<file path="config.mk">
export PLATFORM = asap7
export DESIGN_NAME = lfsr_stream_flat
export DESIGN_NICKNAME = d
export VERILOG_FILES = /design/src/rtl/lfsr_stream_if.sv /design/src/rtl/lfsr_stream.sv /design/src/flat_wrapper.sv
export SDC_FILE = /design/constraint.sdc
export NUM_CORES = 1
export LEC_CHECK = 0
export BUFFER_PORTS_ARGS = -buffer_cell BUFx2_ASAP7_75t_R
export CORE_ASPECT_RATIO = 0.75
export CORE_MARGIN = 1
export CORE_UTILIZATION = 60
export CORNER = TC
export CTS_CLUSTER_SIZE = 8
export DETAILED_ROUTE_END_ITERATION = 16
export PLACE_DENSITY = 0.81
export SYNTH_ARGS = -nofsm -noshare
export SYNTH_HDL_FRONTEND = slang
export SYNTH_SLANG_ARGS = --single-unit
</file>
<file path="constraint.sdc">
# times in ps, capacitances in fF
create_clock -name clk_in -period 430 [get_ports clk_in]
set_clock_uncertainty 10 [all_clocks]
set_input_delay 21.5 -clock clk_in [delete_from_list [all_inputs] [get_ports clk_in]]
set_output_delay 21.5 -clock clk_in [all_outputs]
set_load 0.5 [all_outputs]
</file>
<file path="src/rtl/lfsr_stream_if.sv">
// rtl/lfsr_stream_if.sv - control and word-stream bundle for lfsr_stream
interface lfsr_stream_if #(
  parameter int WIDTH = 16,
  parameter int CNT_W = 24
);
  logic [WIDTH-1:0] seed_in;
  logic             load_in;
  logic             en_in;
  logic             ready_in;
  logic             valid_out;
  logic [WIDTH-1:0] q_out;
  logic             bit_out;
  logic             wrap_out;
  logic [CNT_W-1:0] period_out;
  logic             period_valid_out;

  // Generator side: owns the stream outputs, receives control and backpressure
  modport master (
    input  seed_in, load_in, en_in, ready_in,
    output valid_out, q_out, bit_out, wrap_out, period_out, period_valid_out
  );

  // Consumer/controller side
  modport slave (
    output seed_in, load_in, en_in, ready_in,
    input  valid_out, q_out, bit_out, wrap_out, period_out, period_valid_out
  );
endinterface

</file>
<file path="src/rtl/lfsr_stream.sv">
// rtl/lfsr_stream.sv - parametrised Galois LFSR word source with ready/valid stream and period measurement
module lfsr_stream #(
  parameter int               WIDTH        = 16,
  parameter logic [WIDTH-1:0] TAPS         = 16'h8005,
  parameter int               STEP         = 1,
  parameter logic [WIDTH-1:0] DEFAULT_SEED = 16'h0001,
  parameter int               CNT_W        = 24
) (
  input logic           clk_in,
  input logic           rst_in,
  lfsr_stream_if.master bus
);

  if (WIDTH < 3) begin : g_bad_width
    $error("lfsr_stream: WIDTH must be >= 3");
  end
  if (TAPS[0] != 1'b1) begin : g_bad_taps
    $error("lfsr_stream: TAPS[0] must be 1");
  end
  if (STEP < 1 || STEP > WIDTH) begin : g_bad_step
    $error("lfsr_stream: STEP must be in 1..WIDTH");
  end
  if (DEFAULT_SEED == '0) begin : g_bad_seed
    $error("lfsr_stream: DEFAULT_SEED must be nonzero");
  end

  typedef enum logic [1:0] {IDLE, PRIME, RUN} state_t;

  state_t           state;
  logic [WIDTH-1:0] q;
  logic [WIDTH-1:0] seed_reg;
  logic [WIDTH-1:0] q_adv;
  logic [WIDTH-1:0] load_val;
  logic [CNT_W-1:0] cnt;
  logic [CNT_W-1:0] cnt_inc;
  logic [CNT_W-1:0] period;
  logic             sat;
  logic             sat_inc;
  logic             valid;
  logic             wrap;
  logic             period_valid;
  logic             xfer;
  logic             hit_idle;
  logic             hit_run;

  function automatic logic [WIDTH-1:0] shift1(input logic [WIDTH-1:0] v);
    return {v[WIDTH-2:0], 1'b0} ^ (v[WIDTH-1] ? TAPS : '0);
  endfunction

  // STEP chained single shifts, all within one cycle
  always_comb begin
    q_adv = q;
    for (int i = 0; i < STEP; i++) begin
      q_adv = shift1(q_adv);
    end
  end

  // A zero seed would lock the register at zero forever, so substitute the default
  assign load_val = (bus.seed_in == '0) ? DEFAULT_SEED : bus.seed_in;
  assign xfer     = valid & bus.ready_in;
  assign cnt_inc  = (cnt == '1) ? cnt : cnt + CNT_W'(1);
  // sat marks that the counter has been pushed past all-ones, so any later period would be wrong
  assign sat_inc  = sat | (cnt == '1);
  assign hit_idle = (q == seed_reg) && (cnt != '0);
  assign hit_run  = (q_adv == seed_reg);

  // Stream FSM, LFSR state, word counter, wrap flag and period capture
  always_ff @(posedge clk_in or negedge rst_in) begin
    if (!rst_in) begin
      state        <= IDLE;
      q            <= DEFAULT_SEED;
      seed_reg     <= DEFAULT_SEED;
      cnt          <= '0;
      sat          <= 1'b0;
      valid        <= 1'b0;
      wrap         <= 1'b0;
      period       <= '0;
      period_valid <= 1'b0;
    end else if (bus.load_in) begin
      state        <= PRIME;
      q            <= load_val;
      seed_reg     <= load_val;
      cnt          <= '0;
      sat          <= 1'b0;
      valid        <= 1'b0;
      wrap         <= 1'b0;
      period       <= '0;
      period_valid <= 1'b0;
    end else begin
      case (state)
        IDLE: begin
          if (bus.en_in) begin
            state <= RUN;
            valid <= 1'b1;
            wrap  <= hit_idle;
            if (hit_idle && !period_valid && !sat) begin
              period       <= cnt;
              period_valid <= 1'b1;
            end
          end
        end
        PRIME: begin
          state <= RUN;
          valid <= 1'b1;
          wrap  <= 1'b0;
        end
        RUN: begin
          if (xfer) begin
            q   <= q_adv;
            cnt <= cnt_inc;
            sat <= sat_inc;
            if (bus.en_in) begin
              wrap <= hit_run;
              if (hit_run && !period_valid && !sat_inc) begin
                period       <= cnt_inc;
                period_valid <= 1'b1;
              end
            end else begin
              state <= IDLE;
              valid <= 1'b0;
              wrap  <= 1'b0;
            end
          end
        end
        default: begin
          state <= IDLE;
          valid <= 1'b0;
          wrap  <= 1'b0;
        end
      endcase
    end
  end

  assign bus.valid_out        = valid;
  assign bus.q_out            = q;
  assign bus.bit_out          = q[WIDTH-1];
  assign bus.wrap_out         = wrap;
  assign bus.period_out       = period;
  assign bus.period_valid_out = period_valid;

endmodule
</file>
<file path="src/flat_wrapper.sv">
// flat-port wrapper written by rule: the top's interface ports become plain ports
module lfsr_stream_flat 
#(
  parameter int               WIDTH        = 16,
  parameter logic [WIDTH-1:0] TAPS         = 16'h8005,
  parameter int               STEP         = 1,
  parameter logic [WIDTH-1:0] DEFAULT_SEED = 16'h0001,
  parameter int               CNT_W        = 24
)
  (clk_in, rst_in, bus_seed_in, bus_load_in, bus_en_in, bus_ready_in, bus_valid_out, bus_q_out, bus_bit_out, bus_wrap_out, bus_period_out, bus_period_valid_out);
  lfsr_stream_if #(.WIDTH(WIDTH), .CNT_W(CNT_W)) bus_i ();
  input logic clk_in;
  input logic rst_in;
  input wire logic [$bits(bus_i.seed_in)-1:0] bus_seed_in;
  input wire logic [$bits(bus_i.load_in)-1:0] bus_load_in;
  input wire logic [$bits(bus_i.en_in)-1:0] bus_en_in;
  input wire logic [$bits(bus_i.ready_in)-1:0] bus_ready_in;
  output wire logic [$bits(bus_i.valid_out)-1:0] bus_valid_out;
  output wire logic [$bits(bus_i.q_out)-1:0] bus_q_out;
  output wire logic [$bits(bus_i.bit_out)-1:0] bus_bit_out;
  output wire logic [$bits(bus_i.wrap_out)-1:0] bus_wrap_out;
  output wire logic [$bits(bus_i.period_out)-1:0] bus_period_out;
  output wire logic [$bits(bus_i.period_valid_out)-1:0] bus_period_valid_out;
  assign bus_i.seed_in = bus_seed_in;
  assign bus_i.load_in = bus_load_in;
  assign bus_i.en_in = bus_en_in;
  assign bus_i.ready_in = bus_ready_in;
  assign bus_valid_out = bus_i.valid_out;
  assign bus_q_out = bus_i.q_out;
  assign bus_bit_out = bus_i.bit_out;
  assign bus_wrap_out = bus_i.wrap_out;
  assign bus_period_out = bus_i.period_out;
  assign bus_period_valid_out = bus_i.period_valid_out;
  lfsr_stream #(.WIDTH(WIDTH), .TAPS(TAPS), .STEP(STEP), .DEFAULT_SEED(DEFAULT_SEED), .CNT_W(CNT_W)) u_core (.clk_in(clk_in), .rst_in(rst_in), .bus(bus_i));
endmodule
</file>
==> flow_summary.toml, run 1 <==
[run_status]
status = "finished, final reports clean"

[die]
coreArea_um2 = 123
die_h_um = 11.8
io_pins = 65
start_util = 0.625
die_area_um2 = 178
die_x_um = 15.1
fp-row-count = 35

[setup_path]
arrival_ps = 451
crit_path_start_kind = "flop"
crit_chain = "XOR2x2 > OR4x1 > OR5x1 > OR5x1 > AO32x2 > BUFx6f > NOR3x1 > AO21x1"
path_delay_family = "simple AND/OR/NAND/NOR gates"
path_buf_inv = 1
reg2reg_from = "u_core.bus.q_out[15]"
r2r_end = "u_core.bus.period_out[12]"
cp_slowest_stage_delay_ps = 79
r2r_slack_ps = 16
cp.depth = 8
crit_required_ps = 468
cp-end-kind = "flop"
reg2reg_depth = 8
crit_path_frequent_cell = "OR5x1"
cpMaxStageDelayCell = "DFFASRHQNx1"
cp_max_fo = 16
path_class = "flop to flop"

[detailed_routing]
route.vias.total = 5919
wl_m3_um = 740
wl_m4_um = 287
wl_per_cell_um = 2.07
wirelength_mm = 1.71
drc = 0
firstDrtPassIters = 4
drt-m2-wl_um = 636
dr.first_iter.drc_count = 180
via_per_inst = 7.17
ant_nets = 0

[clocking]
cts_resized = 0
worstSkewPairLatency_ps = 66
cts_setup_buffers = 0
clk_path_buf_depth = 2
cts_made_buffers = 9
h-tree-depth = 3
clk_pin_slew_ps = 26
cts.sinks = 85
cts_tree = "built"
clockRootBuffer = "BUFx4"

[worst_hold_path]
hp-start = "bus_seed_in[4]"
hold_depth = 4
whs_endpoint = "u_core.seed_reg[4]"
worstHoldPathType = "input port to flop"

[yosys]
synth_top_area_frac = 0.420
synth_area_leaders = "DFFASRHQNx1 (42%), XOR2x2 (6.5%), NAND2x1 (5.1%)"
seq_area_frac_synth = 0.420
ys_async_sr_fraction = 1.00
ys_ff_latch = 85
syn_area_um2 = 76.8
synth_top_area_cell = "DFFASRHQNx1"
ys.flop_type = "DFFASRHQNx1"
ys_warn_count = 1
yosysUniqueCellTypes = 35
syn_avg_cell_area_um2 = 0.143
syn_inst = 538

[placed_design]
gp_congestion = 0.581
placed_cells = 757
dp_hpwl_mm = 1.26
numPortBuffers = 64

[grt]
grt_pass1_wl_mm = 2.70
grt_overflow = 0
track_usage = 0.120
grt_start_max_net_pins = 64
grt_pass1_vias = 5210

[timing]
worst_pin_slew_ps = 202
finalHoldViolCount = 0
layout_min_cycle_time_ps = 414
setup_viol = 0
rsz0062_at_grt = "no"
fin_tns_setup_ps = 0
slew_violations = 0
timing.final.crit_share = 0.962
clock.fmax_mhz = 2420
slew_headroom = 0.370

[power_and_ir_drop]
power_density_nw_per_um2 = 4990
total_power_uw = 463
irDropWorstVdd_uv = 1780
leakagePower_uw = 0.0670

[final_layout]
fill_cells = 618
synthToLayoutAreaGrowth_pct = 20.7
register_area_um2 = 32.2
fin_cells = 826
drive_above_1_share = 0.369
multiInputGateArea_um2 = 38.6
n_antenna_cell = 0
nNetsFinal = 773

[job]
maxCapViolations = 0
-- layer usage --
layer	global-route usage	part of all wire
M2	0.312	0.37
M4	0.0447	0.17
M7	0	0
M5	0.0257	0.026
M6	0	0
M3	0.213	0.43
-- final cells by class --
cell class	count	share of cell area
multi-input cells	356	0.417
flip-flops and latches	85	0.347
repair buffers	155	0.129
tie cells	85	0.0401
inverters	60	0.0285
well taps	70	0.0220
clock buffers	12	0.0137
clock inverters	3	0.00267
-- how the worst max path moves through the flow --
stage                         start                        end  slack, ps
2_1_floorplan         u_core.cnt[7]  u_core.bus.period_out[14]         45
3_3_place_gp    u_core.bus.q_out[2]  u_core.bus.period_out[12]         31
3_5_place_dp   u_core.bus.q_out[15]  u_core.bus.period_out[12]         24
4_1_cts        u_core.bus.q_out[15]  u_core.bus.period_out[12]         19
5_1_grt        u_core.bus.q_out[15]  u_core.bus.period_out[12]          9
6_report       u_core.bus.q_out[15]  u_core.bus.period_out[12]         16
-- cell usage in the layout, fill, tap and decap left out, types with 2 or more instances in the layout --
master / count
BUFx3: 35
AOI211x1: 2
OA21x2: 14
AOI21x1: 25
AO21x1: 42
OA211x2: 20
XOR2x2: 31
TIEHIx1: 85
AND3x1: 21
BUFx4: 9
BUFx6f: 2
OR3x1: 28
NOR2x1: 21
INVx3: 2
OR2x2: 12
AOI221x1: 3
XNOR2x2: 18
AND5x1: 3
NOR3x1: 5
OAI21x1: 6
AO221x1: 3
AND2x2: 10
NAND2x1: 45
DFFASRHQNx1: 85
OR4x1: 22
INVx1: 59
AND4x1: 6
OR5x1: 14
BUFx2: 120
-- synthesized netlist by cell type, types with 18 or more instances --
library cell / instances
OR4x1: 22
AO21x1: 42
AOI21x1: 25
BUFx2: 26
INVx1: 60
XNOR2x2: 18
NAND2x1: 45
DFFASRHQNx1: 85
OR3x1: 28
OA211x2: 20
NOR2x1: 21
AND3x1: 21
XOR2x2: 31
-- worst reg2reg max path, stage delays in order, from the launching register on --
cell         delay, ps
DFFASRHQNx1         79
XOR2x2              38
OR4x1               37
OR5x1               42
OR5x1               48
AO32x2              62
BUFx6f              42
NOR3x1              17
AO21x1              22
-- cells by family (layout without fill, tap and decap cells) --
kind of cell | Yosys count | in the layout | synth area share
AO/OA/AOI/OAI | 117 | 117 | 0.166
flip-flops | 85 | 85 | 0.420
XOR/XNOR | 49 | 49 | 0.102
AND/OR/NAND/NOR | 190 | 190 | 0.235
buffers and inverters | 96 | 230 | 0.0771
other | 1 | 85 | 0.000569
-- through the flow --
step	setup WS, ps	hold slack [ps]	cell area, µm²	utilization
2_1_floorplan	44.8	-15.2	80.5	-
3_3_place_gp	31.2	39.2	87.3	0.710
3_5_place_dp	23.6	39.2	87.3	0.710
4_1_cts	19.0	0.00913	92.4	0.752
5_1_grt	8.91	0.0693	92.7	0.754
6_report	16.5	2.57	92.7	0.754
-- where the power goes --
group          internal, µW  total [µW]  leakage, µW  switching [µW]
registers               179         198       0.0136            18.8
logic                  68.6         130       0.0517            61.7
clock network          55.3         134      0.00180            78.9
-- timing repair --
action / in CTS / in global routing
hold endpoints to repair: 72 / 7
setup endpoints to repair: 0 / 0
hold buffers: 50 / 4
Note: power is estimated with default switching activity, not from simulation.
==> inputs of run 2 (changes only) <==
BUFFER_PORTS_ARGS = unset   (was -buffer_cell BUFx2_ASAP7_75t_R)
CORE_UTILIZATION = 45   (was 60)
DONT_BUFFER_PORTS = 1   (was unset)
PLACE_DENSITY = 0.6   (was 0.81)
==> flow_summary.toml, run 2 (synthesized netlist as in run 1, its figures left out) <==
[detailed_routing]
route.vias.total = 5892
firstDrtPassIters = 4
via_per_inst = 7.29
dr.first_iter.drc_count = 183
drc = 0
wl_per_cell_um = 2.17
wirelength_mm = 1.75
ant_nets = 0

[worst_hold_path]
worstHoldPathType = "input port to flop"
hold_depth = 3

[timing]
fin_ws_ps = 24.4
timing.final.crit_share = 0.943
worst_pin_slew_ps = 167
rsz0062_at_grt = "no"
slew_violations = 0
layout_min_cycle_time_ps = 406
finalHoldViolCount = 0
clock.fmax_mhz = 2470
setup_viol = 0
fin_tns_setup_ps = 0
slew_headroom = 0.479

[final_layout]
final_common_cell = "BUFx2"
nNetsFinal = 742
layout_common_cells = "BUFx2 (87), DFFASRHQNx1 (85), TIEHIx1 (85), INVx1 (59), NAND2x1 (45)"
synthToLayoutAreaGrowth_pct = 18.9
n_antenna_cell = 0
fill_cells = 895
drive_above_1_share = 0.343

[die]
die_x_um = 17.1
coreArea_um2 = 166
start_util = 0.462
io_pins = 65
die_area_um2 = 227
fp-row-count = 41
die_h_um = 13.3

[grt]
grt_pass1_wl_mm = 2.73
grt_overflow = 0
grt_start_max_net_pins = 84
track_usage = 0.0946
grt_pass1_vias = 5198

[job]
maxCapViolations = 0

[power_and_ir_drop]
power_density_nw_per_um2 = 5170
irDropWorstVdd_uv = 2380
leakagePower_uw = 0.0653

[clocking]
cts_tree = "built"
cts_made_buffers = 9
worstSkewPairLatency_ps = 67
clockRootBuffer = "BUFx4"
cts.sinks = 85
cts_setup_buffers = 0
h-tree-depth = 3
clk_pin_slew_ps = 26
clk_path_buf_depth = 2

[setup_path]
reg2reg_depth = 8
crit_path_start_kind = "flop"
path_class = "flop to flop"
path_delay_family = "simple AND/OR/NAND/NOR gates"
crit_chain = "XOR2x2 > OR4x1 > OR5x1 > OR5x1 > AO32x2 > BUFx3 > NAND2x1 > OA21x2"
cp_slowest_stage_delay_ps = 78
crit_required_ps = 470
crit_path_frequent_cell = "OR5x1"
cp_max_fo = 11
cpMaxStageDelayCell = "DFFASRHQNx1"
arrival_ps = 446
cp-end-kind = "flop"
cp.depth = 8
path_buf_inv = 1

[placed_design]
dp_hpwl_mm = 1.20
place_ws_ps = 31.7
gp_congestion = 0.568
numPortBuffers = 0

[run_status]
status = "finished, final reports clean"
==> run 2: power breakdown <==
part | leakage [µW] | internal, µW | switching (µW)
Combinational | 0.0494 | 62.7 | 59.7
Clock | 0.00227 | 67.5 | 84.8
Sequential | 0.0136 | 179 | 18.3
Total | 0.0653 | 309 | 163
==> run 2: layout make-up <==
cell class	count	area [µm²]	area share
Multi-Input combinational cell	356	38.6	0.423
Sequential cell	85	32.2	0.353
Timing Repair Buffer	124	9.90	0.108
Tie cell	85	3.72	0.0407
Inverter	60	2.64	0.0289
Tap cell	82	2.39	0.0262
Clock buffer	12	1.47	0.0161
Clock inverter	4	0.350	0.00383
==> run 2: path summary, 6_finish.rpt <==
path / start / slack [ps] / end
setup / recovery: u_core.bus.q_out[6] / 24 / u_core.bus.period_out[11]
hold / removal: bus_load_in / 5 / u_core.cnt[10]
setup reg to reg: u_core.bus.q_out[6] / 24 / u_core.bus.period_out[11]
hold reg to reg: u_core.bus.period_out[5] / 47 / u_core.bus.period_out[5]
max in group asynchronous: rst_in / 331 / u_core.bus.period_out[17]
min in group asynchronous: rst_in / 8 / u_core.bus.q_out[0]
==> run 2: metal layers <==
layer,global-route usage,routed length [µm],vias up
M7,0,0,-
M6,0,0,0
M5,0.0260,62,0
M4,0.0345,220,69
M3,0.156,760,415
M2,0.256,710,3289
M1,-,-,2119
==> run 2: timing repair <==
action | CTS | global route
hold buffers | 87 | 3
endpoints found under the hold margin | 143 | 4
endpoints found under the setup margin | 0 | 0
==> run 2: worst reg2reg max path, stage delays in order (launching register included) <==
cell and delay [ps]:
DFFASRHQNx1 78, XOR2x2 37, OR4x1 37, OR5x1 42, OR5x1 45, AO32x2 58
BUFx3 44, NAND2x1 17, OA21x2 23
==> run 2: through the flow <==
| stage | area [µm²] | power [µW] | utilization | cells | hold WS (ps) |
|---|---|---|---|---|---|
| 4_1_cts | 91.1 | 474 | 0.548 | 805 | 0.323 |
| 5_1_grt | 91.3 | 489 | 0.550 | 808 | 0.954 |
| 2_1_floorplan | 80.5 | 290 | - | 622 | -15.2 |
| 3_3_place_gp | 82.6 | 297 | 0.497 | 702 | -6.96 |
| 6_report | 91.3 | 472 | 0.550 | 808 | 4.73 |
| 3_5_place_dp | 82.6 | 297 | 0.497 | 702 | -7.30 |
==> inputs of run 3 (changes only) <==
--- a/constraint.sdc
+++ b/constraint.sdc
@@ -5,2 +5,2 @@
 set_output_delay 21.5 -clock clk_in [all_outputs]
-set_load 0.5 [all_outputs]
+set_load 5 [all_outputs]
==> flow_summary.toml, run 3 (synthesized netlist as in run 1, its figures left out) <==
[run_status]
status = "finished, final reports clean"

[die]
start_util = 0.462
coreArea_um2 = 166
die_area_um2 = 227
io_pins = 65
die_h_um = 13.3
die_x_um = 17.1
fp-row-count = 41

[final_layout]
stdcell_area_um2 = 91.1
fill_cells = 883
synthToLayoutAreaGrowth_pct = 18.6
nNetsFinal = 742
fin_cells = 807
final_common_cell = "BUFx2"
final_core_util = 0.548
drive_above_1_share = 0.342
layout_common_cells = "BUFx2 (86), DFFASRHQNx1 (85), TIEHIx1 (85), INVx1 (59), NAND2x1 (45)"
n_antenna_cell = 0

[timing]
clock.fmax_mhz = 2430
slew_violations = 0
worst_pin_slew_ps = 137
slew_headroom = 0.573
finalHoldViolCount = 0
timing.final.crit_share = 0.956
fin_tns_setup_ps = 0
rsz0062_at_grt = "no"
fin_hold_ws_ps = 3.03
setup_viol = 0
layout_min_cycle_time_ps = 411

[power_and_ir_drop]
power_density_nw_per_um2 = 5300
leakagePower_uw = 0.0648
irDropWorstVdd_uv = 2430

[setup_path]
cp_slowest_stage_delay_ps = 78
path_delay_family = "simple AND/OR/NAND/NOR gates"
critPathLaunch = "u_core.bus.q_out[6]"
r2r_slack_ps = 19
r2r_end = "u_core.bus.period_out[17]"
reg2reg_depth = 8
arrival_ps = 451
crit_path_frequent_cell = "OR5x1"
cp_max_fo = 15
crit_end = "u_core.bus.period_out[17]"
cp-end-kind = "flop"
cp.depth = 8
crit_chain = "XOR2x2 > OR4x1 > OR5x1 > OR5x1 > AO32x2 > BUFx3 > NAND2x1 > OA21x2"
crit_required_ps = 470
path_class = "flop to flop"
crit_path_start_kind = "flop"
path_buf_inv = 1
reg2reg_from = "u_core.bus.q_out[6]"
cpMaxStageDelayCell = "DFFASRHQNx1"

[grt]
track_usage = 0.0936
grt_pass1_wl_mm = 2.68
grt_overflow = 0
grt_pass1_vias = 5152
grt_start_max_net_pins = 86

[placed_design]
numPortBuffers = 0
gp_congestion = 0.576
placed_cells = 704
placed_cell_area_um2 = 82.8
dp_hpwl_mm = 1.21

[detailed_routing]
wl_per_cell_um = 2.14
route.vias.total = 5791
dr.first_iter.drc_count = 137
wirelength_mm = 1.72
drc = 0
ant_nets = 0
firstDrtPassIters = 4
via_per_inst = 7.18

[clocking]
clockRootBuffer = "BUFx4"
h-tree-depth = 3
clk_pin_slew_ps = 25
cts_tree = "built"
worstSkewPairLatency_ps = 67
cts_made_buffers = 9
clk_path_buf_depth = 2
cts_setup_buffers = 0
cts.sinks = 85

[job]
maxCapViolations = 0

[worst_hold_path]
worstHoldPathType = "input port to flop"
hp-start = "bus_load_in"
==> run 3: cell count changes in the layout (fill, tap and decap cells not counted) <==
cell    delta
BUFx8      -1
BUFx6f     -1
BUFx3      +3
INVx5      -1
INVx4      -1
INVx3      +1
BUFx2      -1
==> run 3: tightest hold or removal path, stage by stage <==
cell and delay (ps):
BUFx2 17, BUFx8 37, NOR2x1 20
==> run 3: area by class of cell <==
type                            instances  area [µm²]  share of cell area
Clock buffer                           12        1.37              0.0150
Clock inverter                          3       0.233             0.00256
Inverter                               60        2.64              0.0290
Multi-Input combinational cell        356        38.6               0.424
Sequential cell                        85        32.2               0.354
Tap cell                               82        2.39              0.0263
Tie cell                               85        3.72              0.0408
Timing Repair Buffer                  124        9.87               0.108
==> run 3: layer usage <==
metal / wire length (µm) / global-route usage
M3: 731 / 0.155
M7: 0 / 0
M4: 224 / 0.0443
M5: 65 / 0.0268
M2: 702 / 0.242
M6: 0 / 0
==> run 3: worst min-delay path by stage <==
| stage | end | slack (ps) | cells past startpoint |
|---|---|---|---|
| detailed placement | u_core.cnt[7] | -7 | 0 |
| floorplan | u_core.bus.q_out[0] | -15 | 0 |
| global placement | u_core.bus.period_out[4] | -7 | 0 |
| global route | u_core.cnt[10] | 2 | 3 |
| finish | u_core.cnt[10] | 3 | 3 |
| CTS | u_core.bus.q_out[13] | 0.5 | 4 |
==> run 3: power breakdown <==
part / switching (µW) / internal, µW
Sequential: 19.0 / 179
Combinational: 79.9 / 63.3
Clock: 80.3 / 60.4
==> run 3: metrics by stage <==
| step | setup slack (ps) | total power (µW) |
|---|---|---|
| 5_1_grt | 10.5 | 500 |
| 4_1_cts | 23.4 | 484 |
| 2_1_floorplan | 44.8 | 312 |
| 3_5_place_dp | 28.3 | 320 |
| 6_report | 18.8 | 482 |
| 3_3_place_gp | 29.8 | 319 |
==> run 3: timing repair <==
item	CTS	global route
hold endpoints to repair	142	6
setup endpoints to repair	0	0
hold buffers	83	5
